$ cat src/rtl/naive_bus_arbiter.sv
// naive_bus_arbiter: shares one single-ported naive_bus slave between m0 (fetch) and m1 (data/loader).
// Latency: request/grant paths are combinational; read data returns exactly 1 cycle after its grant.
// Backpressure: a withheld slave grant freezes winner state, so the same master is retried next cycle.
// Build option: define NAIVE_ARB_ROUND_ROBIN_EN for round-robin contention; default is fixed priority.
module naive_bus_arbiter #(
    parameter int HOLD_MAX = 8
) (
    input  logic        clk,
    input  logic        rst,

    // master port 0 (highest priority)
    input  logic        m0_rd_req,
    output logic        m0_rd_gnt,
    input  logic [31:0] m0_rd_addr,
    output logic [31:0] m0_rd_data,
    input  logic        m0_wr_req,
    output logic        m0_wr_gnt,
    input  logic [31:0] m0_wr_addr,
    input  logic [31:0] m0_wr_data,
    input  logic [3:0]  m0_wr_be,

    // master port 1
    input  logic        m1_rd_req,
    output logic        m1_rd_gnt,
    input  logic [31:0] m1_rd_addr,
    output logic [31:0] m1_rd_data,
    input  logic        m1_wr_req,
    output logic        m1_wr_gnt,
    input  logic [31:0] m1_wr_addr,
    input  logic [31:0] m1_wr_data,
    input  logic [3:0]  m1_wr_be,

    // downstream slave port
    output logic        s_rd_req,
    input  logic        s_rd_gnt,
    output logic [31:0] s_rd_addr,
    input  logic [31:0] s_rd_data,
    output logic        s_wr_req,
    input  logic        s_wr_gnt,
    output logic [31:0] s_wr_addr,
    output logic [31:0] s_wr_data,
    output logic [3:0]  s_wr_be
);

    // Which master the slave's next-cycle rd_data belongs to.
    typedef enum logic [1:0] {
        ROUTE_NONE = 2'd0,
        ROUTE_M0   = 2'd1,
        ROUTE_M1   = 2'd2
    } route_e;

    localparam logic [7:0] HOLD_LIMIT = 8'(HOLD_MAX);
    localparam logic [7:0] HOLD_SAT   = 8'hFF;

`ifdef NAIVE_ARB_ROUND_ROBIN_EN
    localparam logic ROUND_ROBIN = 1'b1;
`else
    localparam logic ROUND_ROBIN = 1'b0;
`endif

    // Winner-state and read-route registers.
    logic       last_q, last_d;
    logic [7:0] hold_q, hold_d;
    route_e     rd_route_q, rd_route_d;

    // Arbitration results.
    logic req0, req1, both_req, any_req;
    logic hold_hit;
    logic win;

    // Winner-side grant qualification.
    logic w_rd_gnt, w_wr_gnt, granted;

    // Pick the winner for this cycle from the requests, the hold counter and the policy.
    always_comb begin
        req0     = m0_rd_req | m0_wr_req;
        req1     = m1_rd_req | m1_wr_req;
        both_req = req0 & req1;
        // Reset suppresses every request toward the slave.
        any_req  = (req0 | req1) & ~rst;
        hold_hit = (hold_q >= HOLD_LIMIT);
        win      = 1'b0;
        if (both_req) begin
            if (hold_hit) begin
                // Hold limit overrides the policy: the master that has been waiting goes next.
                win = ~last_q;
            end else if (ROUND_ROBIN) begin
                win = ~last_q;
            end else begin
                win = 1'b0;
            end
        end else if (req1) begin
            win = 1'b1;
        end else begin
            win = 1'b0;
        end
    end

    // Forward the winner's read and write channels; drive zeros when nobody requests.
    always_comb begin
        s_rd_req  = 1'b0;
        s_rd_addr = 32'd0;
        s_wr_req  = 1'b0;
        s_wr_addr = 32'd0;
        s_wr_data = 32'd0;
        s_wr_be   = 4'd0;
        if (any_req) begin
            if (win) begin
                s_rd_req  = m1_rd_req;
                s_rd_addr = m1_rd_addr;
                s_wr_req  = m1_wr_req;
                s_wr_addr = m1_wr_addr;
                s_wr_data = m1_wr_data;
                s_wr_be   = m1_wr_be;
            end else begin
                s_rd_req  = m0_rd_req;
                s_rd_addr = m0_rd_addr;
                s_wr_req  = m0_wr_req;
                s_wr_addr = m0_wr_addr;
                s_wr_data = m0_wr_data;
                s_wr_be   = m0_wr_be;
            end
        end
    end

    // Return the slave's grants to the winner only; the loser never sees a grant.
    always_comb begin
        // s_*_req already carry the winner's request and are zero in reset.
        w_rd_gnt  = s_rd_gnt & s_rd_req;
        w_wr_gnt  = s_wr_gnt & s_wr_req;
        granted   = w_rd_gnt | w_wr_gnt;
        m0_rd_gnt = w_rd_gnt & ~win;
        m0_wr_gnt = w_wr_gnt & ~win;
        m1_rd_gnt = w_rd_gnt & win;
        m1_wr_gnt = w_wr_gnt & win;
    end

    // Next winner state and read route; an ungranted cycle leaves the winner state untouched.
    always_comb begin
        last_d     = last_q;
        hold_d     = hold_q;
        rd_route_d = ROUTE_NONE;
        if (granted) begin
            // A read and a write in the same cycle still count as a single transfer.
            if (win == last_q) begin
                hold_d = (hold_q == HOLD_SAT) ? hold_q : hold_q + 8'd1;
            end else begin
                hold_d = 8'd1;
                last_d = win;
            end
        end
        if (w_rd_gnt) begin
            rd_route_d = win ? ROUTE_M1 : ROUTE_M0;
        end
    end

    // State registers; last_q resets to m1 so m0 takes the first contention.
    always_ff @(posedge clk) begin
        if (rst) begin
            last_q     <= 1'b1;
            hold_q     <= 8'd0;
            rd_route_q <= ROUTE_NONE;
        end else begin
            last_q     <= last_d;
            hold_q     <= hold_d;
            rd_route_q <= rd_route_d;
        end
    end

    // Steer the slave's late read data to the master granted last cycle; reset drops it.
    always_comb begin
        m0_rd_data = 32'd0;
        m1_rd_data = 32'd0;
        if (!rst) begin
            if (rd_route_q == ROUTE_M0) begin
                m0_rd_data = s_rd_data;
            end else if (rd_route_q == ROUTE_M1) begin
                m1_rd_data = s_rd_data;
            end
        end
    end

endmodule

$ cat config.mk
export PLATFORM = asap7
export DESIGN_NAME = naive_bus_arbiter
export DESIGN_NICKNAME = d
export VERILOG_FILES = /design/src/rtl/naive_bus_arbiter.sv
export SDC_FILE = /design/constraint.sdc
export NUM_CORES = 1
export LEC_CHECK = 0
export ABC_AREA = 1
export CAP_MARGIN = 10
export CORE_AREA = 2 2 12 12.2
export CORNER = BC
export DETAILED_ROUTE_END_ITERATION = 8
export DIE_AREA = 0 0 14 14.2
export DONT_BUFFER_PORTS = 1
export SLEW_MARGIN = 20
export SYNTH_ARGS = -nofsm -noshare
export SYNTH_HDL_FRONTEND = slang
export SYNTH_SLANG_ARGS = --single-unit
$ cat constraint.sdc
# times in ps, capacitances in fF
create_clock -name clk -period 430 [get_ports clk]
set_input_delay 107.5 -clock clk [delete_from_list [all_inputs] [get_ports clk]]
set_output_delay 107.5 -clock clk [all_outputs]
set_load 1 [all_outputs]
==> reports/qor.csv, run 1 <==
metric;value;unit
synthSimpleGateAreaFrac;26.68;%
min_from;hold_q[4]$_SDFFE_PP0P_;
cts_resized;0;
drt_iter0_drc;186;
clkTransAtPathRegs;15;ps
grt_max_degree;80;
ys_top_cells_by_count;OA21x2, AND3x1, BUFx2, NOR2x1, INVx1;
wl;2103;um
diodes;0;
synth-async-reset-ratio;0;%
cts_sinks;11;
drv_slew;0;
hold_depth;3;
path_class;in -> out;
netlist_area;43.01;um^2
synth_fp_nets;676;
finalSetupViolCount;0;
core;99.26;um^2
wl_m2;516;um
skew;1.955;ps
die_w;14;um
cts_buffers;3;
clock_path_buffers;2;
synth_cell_type_count;17;
holdWs;53.85;ps
drc_errors;0;
via_per_inst;9.013;
cp-startpoint;m0_rd_req;
synth_largest_area_cell;OA21x2;
cp_data_required_time;323;ps
ir_drop;1.548;mV
synthAdderAreaFrac;0;%
slew_headroom;51.87;%
max-cap-violations;0;
synth_most_common_cell;OA21x2;
status;complete, no violations;
ys_warn_count;1;
synth_top_area_share;47.46;%
reg2reg_setup_slack;161;ps
synth.area.top_cells;OA21x2, AND3x1, BUFx2, DFFHQNx1, NOR2x1;
syn_inst;436;
drtPass1Iterations;4;
grt_pass1_vias;3784;
setup_ws;43.66;ps
hpwl;1855;um
grt_usage;11.43;%
rows;37;
cts_tree;built;
wl_per_cell;4.437;um
synth_comb_area_leader;compound AO/OA/AOI/OAI gates;
synthXorXnorAreaFrac;0.7458;%
place_congestion;0.6220;
arrival;279;ps
powerDensity;5005;nW/um^2
port-buffer-count;0;
tightestPinTransition;154.0;ps
start_util;43.33;%
synth_area_per_cell;0.09865;um^2
hold_class;reg -> reg;
nNetsFinal;641;
hold_buffers;0;
grt_first_pass_wirelength;2771;um
min_period;386.3;ps
dr_wl_m3;679;um
cts_setup_buffers;0;
r2r_cells;9;
place_ws;51.85;ps
postRouteAntennaNets;0;
nFillCells;504;
root_buffer;BUFx2;
die_area;198.8;um^2
hold_violations;0;
p_leak;25.76;nW
critPathMostFrequentCell;OA21x2;
critPathTopFamily;compound AO/OA/AOI/OAI gates;
htreeDepth;1;
r2r-start;hold_q[5]$_SDFFE_PP0P_;
totalNegativeSetupSlack;0;ps
startpoint_type;input port;
ys.flop_type;DFFHQNx1;
cp_slowest_cell;AO21x1;
clock_latency;30;ps
timing.critical_path.buf_inv;2;
critPathMaxStageDelay;37;ps
reg2reg_to;hold_q[3]$_SDFFE_PP0P_;
syn_to_final_growth;-0.5085;%
cp_cell_sequence;NOR2x1, AO21x1, INVx2, BUFx6f, OA21x2, OA21x2;
ys_ff_latch;11;
synth_compound_area_share;54.24;%
worstHoldEndpoint;hold_q[4]$_SDFFE_PP0P_;
wl_m4;550;um
postLayoutCoreUtil;43.11;%
layout-drive-gt1-share;55.00;%
gr-total-overflow;0;
rsz0062_at_grt;no;
ys_seq_area_share;7.458;%
io_pins;410;
vias;4272;
die_h;14.20;um
finalCritPeriodShare;89.85;%
fmax;2588;MHz
cp_max_fo;79;
cp-end-kind;primary output;
-- worst register-to-register path: stages (launching register included) --
cell	delay, ps
DFFHQNx1	54
NAND3x1	21
OAI21x1	15
AOI21x1	22
BUFx3	34
XOR2x2	41
NOR2x1	17
AOI21x1	33
OAI21x1	14
NOR2x1	10
-- metal layers --
layer | track usage (%) | part of all wire, %
M6 | 0.2460 | 0.24
M3 | 16.69 | 32
M2 | 17.55 | 25
M4 | 14.49 | 26
M5 | 9.546 | 17
M7 | 0 | 0
-- layout make-up --
class	count	area, um^2	share of cell area (%)
tap	74	2.158	5.043
sequential	11	3.208	7.496
timing repair buffer	7	0.7873	1.840
clock buffer	4	0.2916	0.6814
multi-input combinational	351	35.12	82.08
inverter	27	1.225	2.862
-- through the flow --
| step | power [mW] | area (um^2) | instances |
|---|---|---|---|
| after detailed placement | 0.1902 | 42.50 | 470 |
| after global placement | 0.1887 | 42.50 | 470 |
| final | 0.2142 | 42.79 | 474 |
| after floorplan | 0.1795 | 43.01 | 436 |
| after CTS | 0.2147 | 42.79 | 474 |
| after global routing | 0.2221 | 42.79 | 474 |
-- sequential cells by signal, summed over array words and instances, names as in the netlist --
name,cells
rd_route_q,2
hold_q,8
last_q,1
-- logic make-up (layout without fill, tap and decap cells) --
kind of cell	Yosys count	after routing
flip-flops	11	11
AO/OA/AOI/OAI	226	226
XOR/XNOR	2	2
AND/OR/NAND/NOR	123	123
buffers and inverters	74	38
-- how the worst max path moves through the flow --
stage | depth (start not counted) | endpoint
finish | 6 | s_wr_data[19]
global route | 6 | s_wr_data[19]
CTS | 6 | s_wr_data[19]
detailed placement | 6 | s_wr_data[19]
global placement | 6 | s_wr_data[21]
floorplan | 7 | s_rd_addr[24]
-- layout by cell type, fill, tap and decap left out, types with 3 or more instances in the layout --
master,n
AO21x1,4
AND3x1,70
DFFHQNx1,11
INVx2,3
BUFx3,4
BUFx6f,3
OAI21x1,11
NOR2x1,29
AOI21x1,11
INVx1,24
NAND3x1,5
AND2x2,3
NAND2x1,13
OA21x2,200
BUFx2,4
-- power breakdown --
part / leakage (nW) / total (mW) / switching [mW] / internal, mW
sequential: 1.77 / 0.0434 / 0.00170 / 0.0417
combinational: 23.8 / 0.145 / 0.0740 / 0.0710
clock: 0.174 / 0.0257 / 0.0134 / 0.0123
total: 25.8 / 0.214 / 0.0891 / 0.125
Note: power is estimated with default switching activity, not from simulation.
==> run 2: changes to the inputs <==
- RECOVER_POWER: not set -> 50
==> run 2 against run 1 <==
Against the previous run:
- via count grew 0.37%
- maximum frequency shrank 2.9%
- largest cell class unchanged
- combinational power is essentially flat
- critical path depth shrank 1
- core utilization shrank 0.24 points
- non-clock buffer count is the same
- critical endpoint is now s_rd_addr[28]
- sequential share of layout area is essentially flat
- largest power group unchanged
- clock skew is essentially flat
- die area is the same
- power shrank 0.18%
==> reports/qor.csv, run 2 (synthesis results as in run 1) <==
metric;value;unit;change
hold_depth;3;;unchanged
final_common_cell;OA21x2;;
r2r-start;hold_q[6]$_SDFFE_PP0P_;;
grt_usage;11.43;%;unchanged
place_congestion;0.6220;;unchanged
wl_per_cell;4.437;um;unchanged
cp_slowest_cell;BUFx3;;
cp-end-kind;primary output;;
rows;37;;unchanged
cp.depth;5;;-1
final_cell_mix;OA21x2, AND3x1, NOR2x1;;
regMostFlops;hold_q;;
clkTransAtPathRegs;15;ps;about the same
grt_first_pass_wirelength;2771;um;unchanged
drc_errors;0;;unchanged
cts_sinks;11;;unchanged
min_from;hold_q[4]$_SDFFE_PP0P_;;
critPathMaxStageDelay;46;ps;+9 ps
finalNonFillerCells;474;;unchanged
finalSetupViolCount;0;;unchanged
critPathTopFamily;buffers and inverters;;
cp-startpoint;m0_rd_req;;
drtPass1Iterations;4;;unchanged
layout-drive-gt1-share;54.50;%;-0.50 points
multi_input_area;34.99;um^2;-0.37%
port-buffer-count;0;;unchanged
cts_tree;built;;
finalCritPeriodShare;92.54;%;+2.7 points
skew;1.950;ps;-0.004600 ps
die_area;198.8;um^2;unchanged
htreeDepth;1;;unchanged
cts_resized;0;;unchanged
clock_path_buffers;2;;unchanged
drt_iter0_drc;183;;-1.6%
root_buffer;BUFx2;;
place_inst;470;;unchanged
nFillCells;506;;+0.40%
arrival;290;ps;+12 ps
totalNegativeSetupSlack;0;ps;unchanged
r2r_cells;10;;+1
cp_max_fo;74;;-6.3%
largest_reg_flops;8;;unchanged
startpoint_type;input port;;
ir_drop;1.550;mV;+0.13%
gr-total-overflow;0;;unchanged
grt_max_degree;80;;unchanged
min_period;397.9;ps;+11.57 ps
grt_pass1_vias;3784;;unchanged
vias;4288;;+0.37%
p_leak;25.50;nW;-1.0%
die_w;14;um;unchanged
cp_data_required_time;323;ps;about the same
wl;2103;um;unchanged
timing.critical_path.buf_inv;2;;unchanged
seq_area;3.208;um^2;unchanged
powerDensity;5023;nW/um^2;+0.37%
tightestPinTransition;194.7;ps;+40.73 ps
hpwl;1855;um;unchanged
syn_to_final_growth;-1.051;%;
hold_class;reg -> reg;;
max-cap-violations;0;;unchanged
postLayoutCoreUtil;42.88;%;-0.24 points
die_h;14.20;um;unchanged
fmax;2513;MHz;-2.9%
rsz0062_at_grt;no;;
io_pins;410;;unchanged
nNetsFinal;641;;unchanged
cts_buffers;3;;unchanged
path_class;in -> out;;
status;complete, no violations;;
via_per_inst;9.046;;+0.37%
hold_buffers;0;;unchanged
cp_cell_sequence;NOR2x1, INVx1, AOI21x1, BUFx3, OA21x2;;
cts_setup_buffers;0;;unchanged
drv_slew;0;;unchanged
diodes;0;;unchanged
hold_violations;0;;unchanged
clock_latency;30;ps;about the same
core;99.26;um^2;unchanged
slew_headroom;39.14;%;-13 points
postRouteAntennaNets;0;;unchanged
top_regs;hold_q x8, rd_route_q x2, last_q x1;;
start_util;43.33;%;unchanged
-- run 2: cell count changes in the layout (fill, tap and decap cells not counted) --
cell     before  now
BUFx2         4    6
BUFx3         4    3
BUFx6f        3    2
INVx1        24   25
INVx2         3    2
NAND3x1       5    6
NAND3x2       1    0
-- run 2: worst paths after layout --
check | end | slack [ps]
max | s_rd_addr[28] | 32
min | hold_q[4]$_SDFFE_PP0P_ | 54
max reg2reg | hold_q[3]$_SDFFE_PP0P_ | 156
min reg2reg | hold_q[4]$_SDFFE_PP0P_ | 54
-- run 2: metrics by stage --
stage / worst slack [ps] / area [um^2] / hold WS [ps] / power [mW]
finish: 32.09 / 42.56 / 53.87 / 0.2138
detailed placement: 51.85 / 42.50 / 53.93 / 0.1902
global route: 28.42 / 42.56 / 58.35 / 0.2215
floorplan: 57.23 / 43.01 / 50.34 / 0.1795
CTS: 51.71 / 42.79 / 54.38 / 0.2147
global placement: 56.57 / 42.50 / 53.25 / 0.1887
-- run 2: worst register-to-register path, stage by stage (launching register included) --
cell      delay (ps)
DFFHQNx1          46
INVx1             24
NOR2x1            15
AOI21x1           18
AOI21x1           13
BUFx2             46
AOI21x1           32
NOR3x1            14
OAI21x1           32
NOR2x1            16
NOR2x1             9
-- run 2: area by class of cell --
class                      instances  share of cell area [%]
clock buffer                       4                  0.6852
inverter                          27                   2.843
multi-input combinational        351                   82.22
sequential                        11                   7.537
tap                               74                   5.070
timing repair buffer               7                   1.644
-- run 2: report_power, final --
| part | switching (mW) | internal [mW] | total [mW] |
|---|---|---|---|
| Combinational | 0.0735 | 0.0711 | 0.145 |
| Clock | 0.0134 | 0.0123 | 0.0257 |
| Sequential | 0.00170 | 0.0417 | 0.0434 |
| Total | 0.0886 | 0.125 | 0.214 |
-- run 2: layer usage --
layer	wire, um	GRT usage [%]
M2	514	17.55
M3	681	16.69
M4	549	14.49
M5	352	9.546
M6	5	0.2460
M7	0	0
==> run 3: changes to the inputs <==
- ABC_AREA: 1 -> not set
- CORE_AREA: 2 2 12 12.2 -> not set
- CORE_MARGIN: not set -> 2
- CORE_UTILIZATION: not set -> 50
- DIE_AREA: 0 0 14 14.2 -> not set
- PLACE_DENSITY: not set -> 0.68
==> run 3 against run 2 <==
Against the previous run:
- final cell count is 15% higher
- sequential cell count stayed put
- power is 7.9% lower
- combinational power is 11% lower
- critical path depth is 1 higher
- design area is 15% higher
- register-to-register slack better by 49 ps
- sequential share of layout area is 0.96 points lower
- core utilization is 7.6 points higher
==> reports/qor.csv, run 3 <==
metric;value;unit;change
p_seq_share;20.8;%;+0.5 points
drt_iter0_drc;97;;-47%
place_ws;75.09;ps;+23.24 ps
arrival;283;ps;-7 ps
synth_area_per_cell;0.09710;um^2;-1.6%
dr_wl_m3;797;um;+17%
slew_headroom;47.43;%;+8.3 points
layout-drive-gt1-share;72.42;%;+18 points
synth_comb_area_leader;simple AND/OR/NAND/NOR gates;;
core;96.58;um^2;-2.7%
clkTransAtPathRegs;17;ps;+2 ps
regMostFlops;hold_q;;
finalSetupViolCount;0;;unchanged
start_util;51.78;%;+8.4 points
skew;2.151;ps;+0.2010 ps
die_area;196.0;um^2;-1.4%
postRouteAntennaNets;0;;unchanged
startpoint_type;flip-flop;;
power_frac_comb;65.7;%;-2.0 points
synth.area.top_cells;AND2x2, OA21x2, AND3x1, DFFHQNx1, BUFx2;;
critPathTopFamily;simple AND/OR/NAND/NOR gates;;
nNetsFinal;716;;+12%
die_h;14;um;-1.4%
cp_max_fo;48;;-35%
clock_latency;31;ps;about the same
path_class;reg -> out;;
htreeDepth;1;;unchanged
hold_class;reg -> reg;;
cts_setup_buffers;0;;unchanged
drv_slew;0;;unchanged
rsz0062_at_grt;no;;
synth_cell_type_count;27;;+10
cts_buffers;3;;unchanged
gr-total-overflow;0;;unchanged
place_congestion;0.5916;;-4.9%
setup_ws;39.01;ps;+6.922 ps
port-buffer-count;0;;unchanged
via_per_inst;8.631;;-4.6%
cp_slowest_cell;AO21x1;;
p_int;0.1229;mW;-1.8%
clock_path_buffers;2;;unchanged
wl_m2;506;um;-1.6%
cts_tree;built;;
totalNegativeSetupSlack;0;ps;unchanged
cp_cell_sequence;AND5x1, OR2x2, AO21x1, BUFx6f, AND2x2, OA21x2;;
max-cap-violations;0;;unchanged
drtPass1Iterations;4;;unchanged
synth_largest_area_cell;AND2x2;;
root_buffer;BUFx2;;
timing.critical_path.buf_inv;1;;-1
p_clk_share;13.4;%;+1.4 points
cp_data_required_time;323;ps;about the same
vias;4721;;+10%
syn_to_final_growth;-2.536;%;
grt_max_degree;73;;-8.8%
synth_most_common_cell;AND2x2;;
postLayoutCoreUtil;50.47;%;+7.6 points
grt_first_pass_wirelength;2972;um;+7.3%
final_common_cell;AND2x2;;
cts_sinks;11;;unchanged
synthAdderAreaFrac;0;%;unchanged
synth_top_area_share;37.08;%;-10 points
wl_m4;499;um;-9.1%
power_switching;0.07401;mW;-16%
ir_drop;1.139;mV;-27%
fmax;2558;MHz;+1.8%
min_period;391.0;ps;-6.922 ps
ys_seq_area_share;6.414;%;-1.0 points
drc_errors;0;;unchanged
synth_compound_area_share;29.27;%;-25 points
hold_violations;0;;unchanged
largest_reg_flops;8;;unchanged
p_leak;38.59;nW;+51%
netlist_area;50.01;um^2;+16%
hpwl;1975;um;+6.5%
grt_usage;12.28;%;+0.85 points
ys_ff_latch;11;;unchanged
synthXorXnorAreaFrac;0;%;-0.75 points
cts_resized;0;;unchanged
finalCritPeriodShare;90.93;%;-1.6 points
final_cell_mix;AND2x2, OA21x2, AND3x1;;
status;complete, no violations;;
power_switching_share;37.57;%;-3.9 points
io_pins;410;;unchanged
reg2reg_setup_slack;205;ps;+49 ps
wl;2219;um;+5.5%
tightestPinTransition;168.2;ps;-26.50 ps
synthSimpleGateAreaFrac;54.55;%;+28 points
critPathMaxStageDelay;50;ps;+4 ps
ys_top_cells_by_count;AND2x2, OA21x2, AND3x1, BUFx2, INVx1;;
ys_warn_count;1;;unchanged
diodes;0;;unchanged
rows;36;;-2.7%
synth-async-reset-ratio;0;%;unchanged
ys.flop_type;DFFHQNx1;;
syn_inst;515;;+18%
powerDensity;4041;nW/um^2;-20%
cp-end-kind;primary output;;
synth_fp_nets;755;;+12%
top_regs;hold_q x8, rd_route_q x2, last_q x1;;
hold_buffers;0;;unchanged
die_w;14;um;unchanged
wl_per_cell;4.057;um;-8.6%
grt_pass1_vias;4128;;+9.1%
## run 3: cell types whose count changed after synthesis, moves of 7 or more
| cell | delta |
|---|---|
| AND2x2 | +209 |
| OA21x2 | -98 |
| NOR2x1 | -22 |
| NAND2x1 | -11 |
| OA211x2 | +8 |
| INVx1 | -13 |
| OAI21x1 | -8 |
| AOI21x1 | -10 |
| BUFx3 | +7 |
| OR2x2 | +7 |
| BUFx2 | -7 |
## run 3: worst paths after layout
check | to | cells after the start | start
hold / removal | hold_q[6]$_SDFFE_PP0P_ | 1 | hold_q[6]$_SDFFE_PP0P_
setup reg to reg | hold_q[1]$_SDFFE_PP0P_ | 5 | hold_q[6]$_SDFFE_PP0P_
setup / recovery | s_wr_addr[11] | 6 | hold_q[7]$_SDFFE_PP0P_
hold reg to reg | hold_q[6]$_SDFFE_PP0P_ | 1 | hold_q[6]$_SDFFE_PP0P_
## run 3: through the flow
stage / total power [mW] / hold slack [ps] / instance area (um^2) / std cells
after CTS: 0.1967 / 46.46 / 48.96 / 547
after detailed placement: 0.1714 / 46.06 / 48.67 / 543
after global routing: 0.2033 / 47.09 / 48.74 / 547
after floorplan: 0.1674 / 42.80 / 50.01 / 515
after global placement: 0.1702 / 44.70 / 48.67 / 543
final: 0.1970 / 44.59 / 48.74 / 547
## run 3: kinds of logic after synthesis
kind of cell           count (synthesis)
flip-flops                            11
AO/OA/AOI/OAI                        133
buffers and inverters                 64
AND/OR/NAND/NOR                      307
## run 3: power groups by stage
stage               logic (mW)  registers (mW)  clock network [mW]
finish                   0.129          0.0410              0.0264
detailed placement       0.129          0.0424                   0
floorplan                0.125          0.0423                   0
global placement         0.128          0.0424                   0
global route             0.135          0.0411              0.0273
CTS                      0.129          0.0411              0.0263
## run 3: layer usage
layer | GRT usage (%) | share of wire [%] | up-vias
M1 | - | - | 1654
M2 | 18.53 | 23 | 2152
M3 | 19.61 | 36 | 604
M4 | 12.47 | 22 | 305
M5 | 11.53 | 18 | 4
M6 | 0.3119 | 0.23 | 2
M7 | 0 | 0 | -
## run 3: final cells by class
cell class,instances,area [um^2]
fill,509,47.84
multi-input combinational,440,41.74
sequential,11,3.208
tap,72,2.100
timing repair buffer,7,0.8311
inverter,13,0.5686
clock buffer,4,0.2916
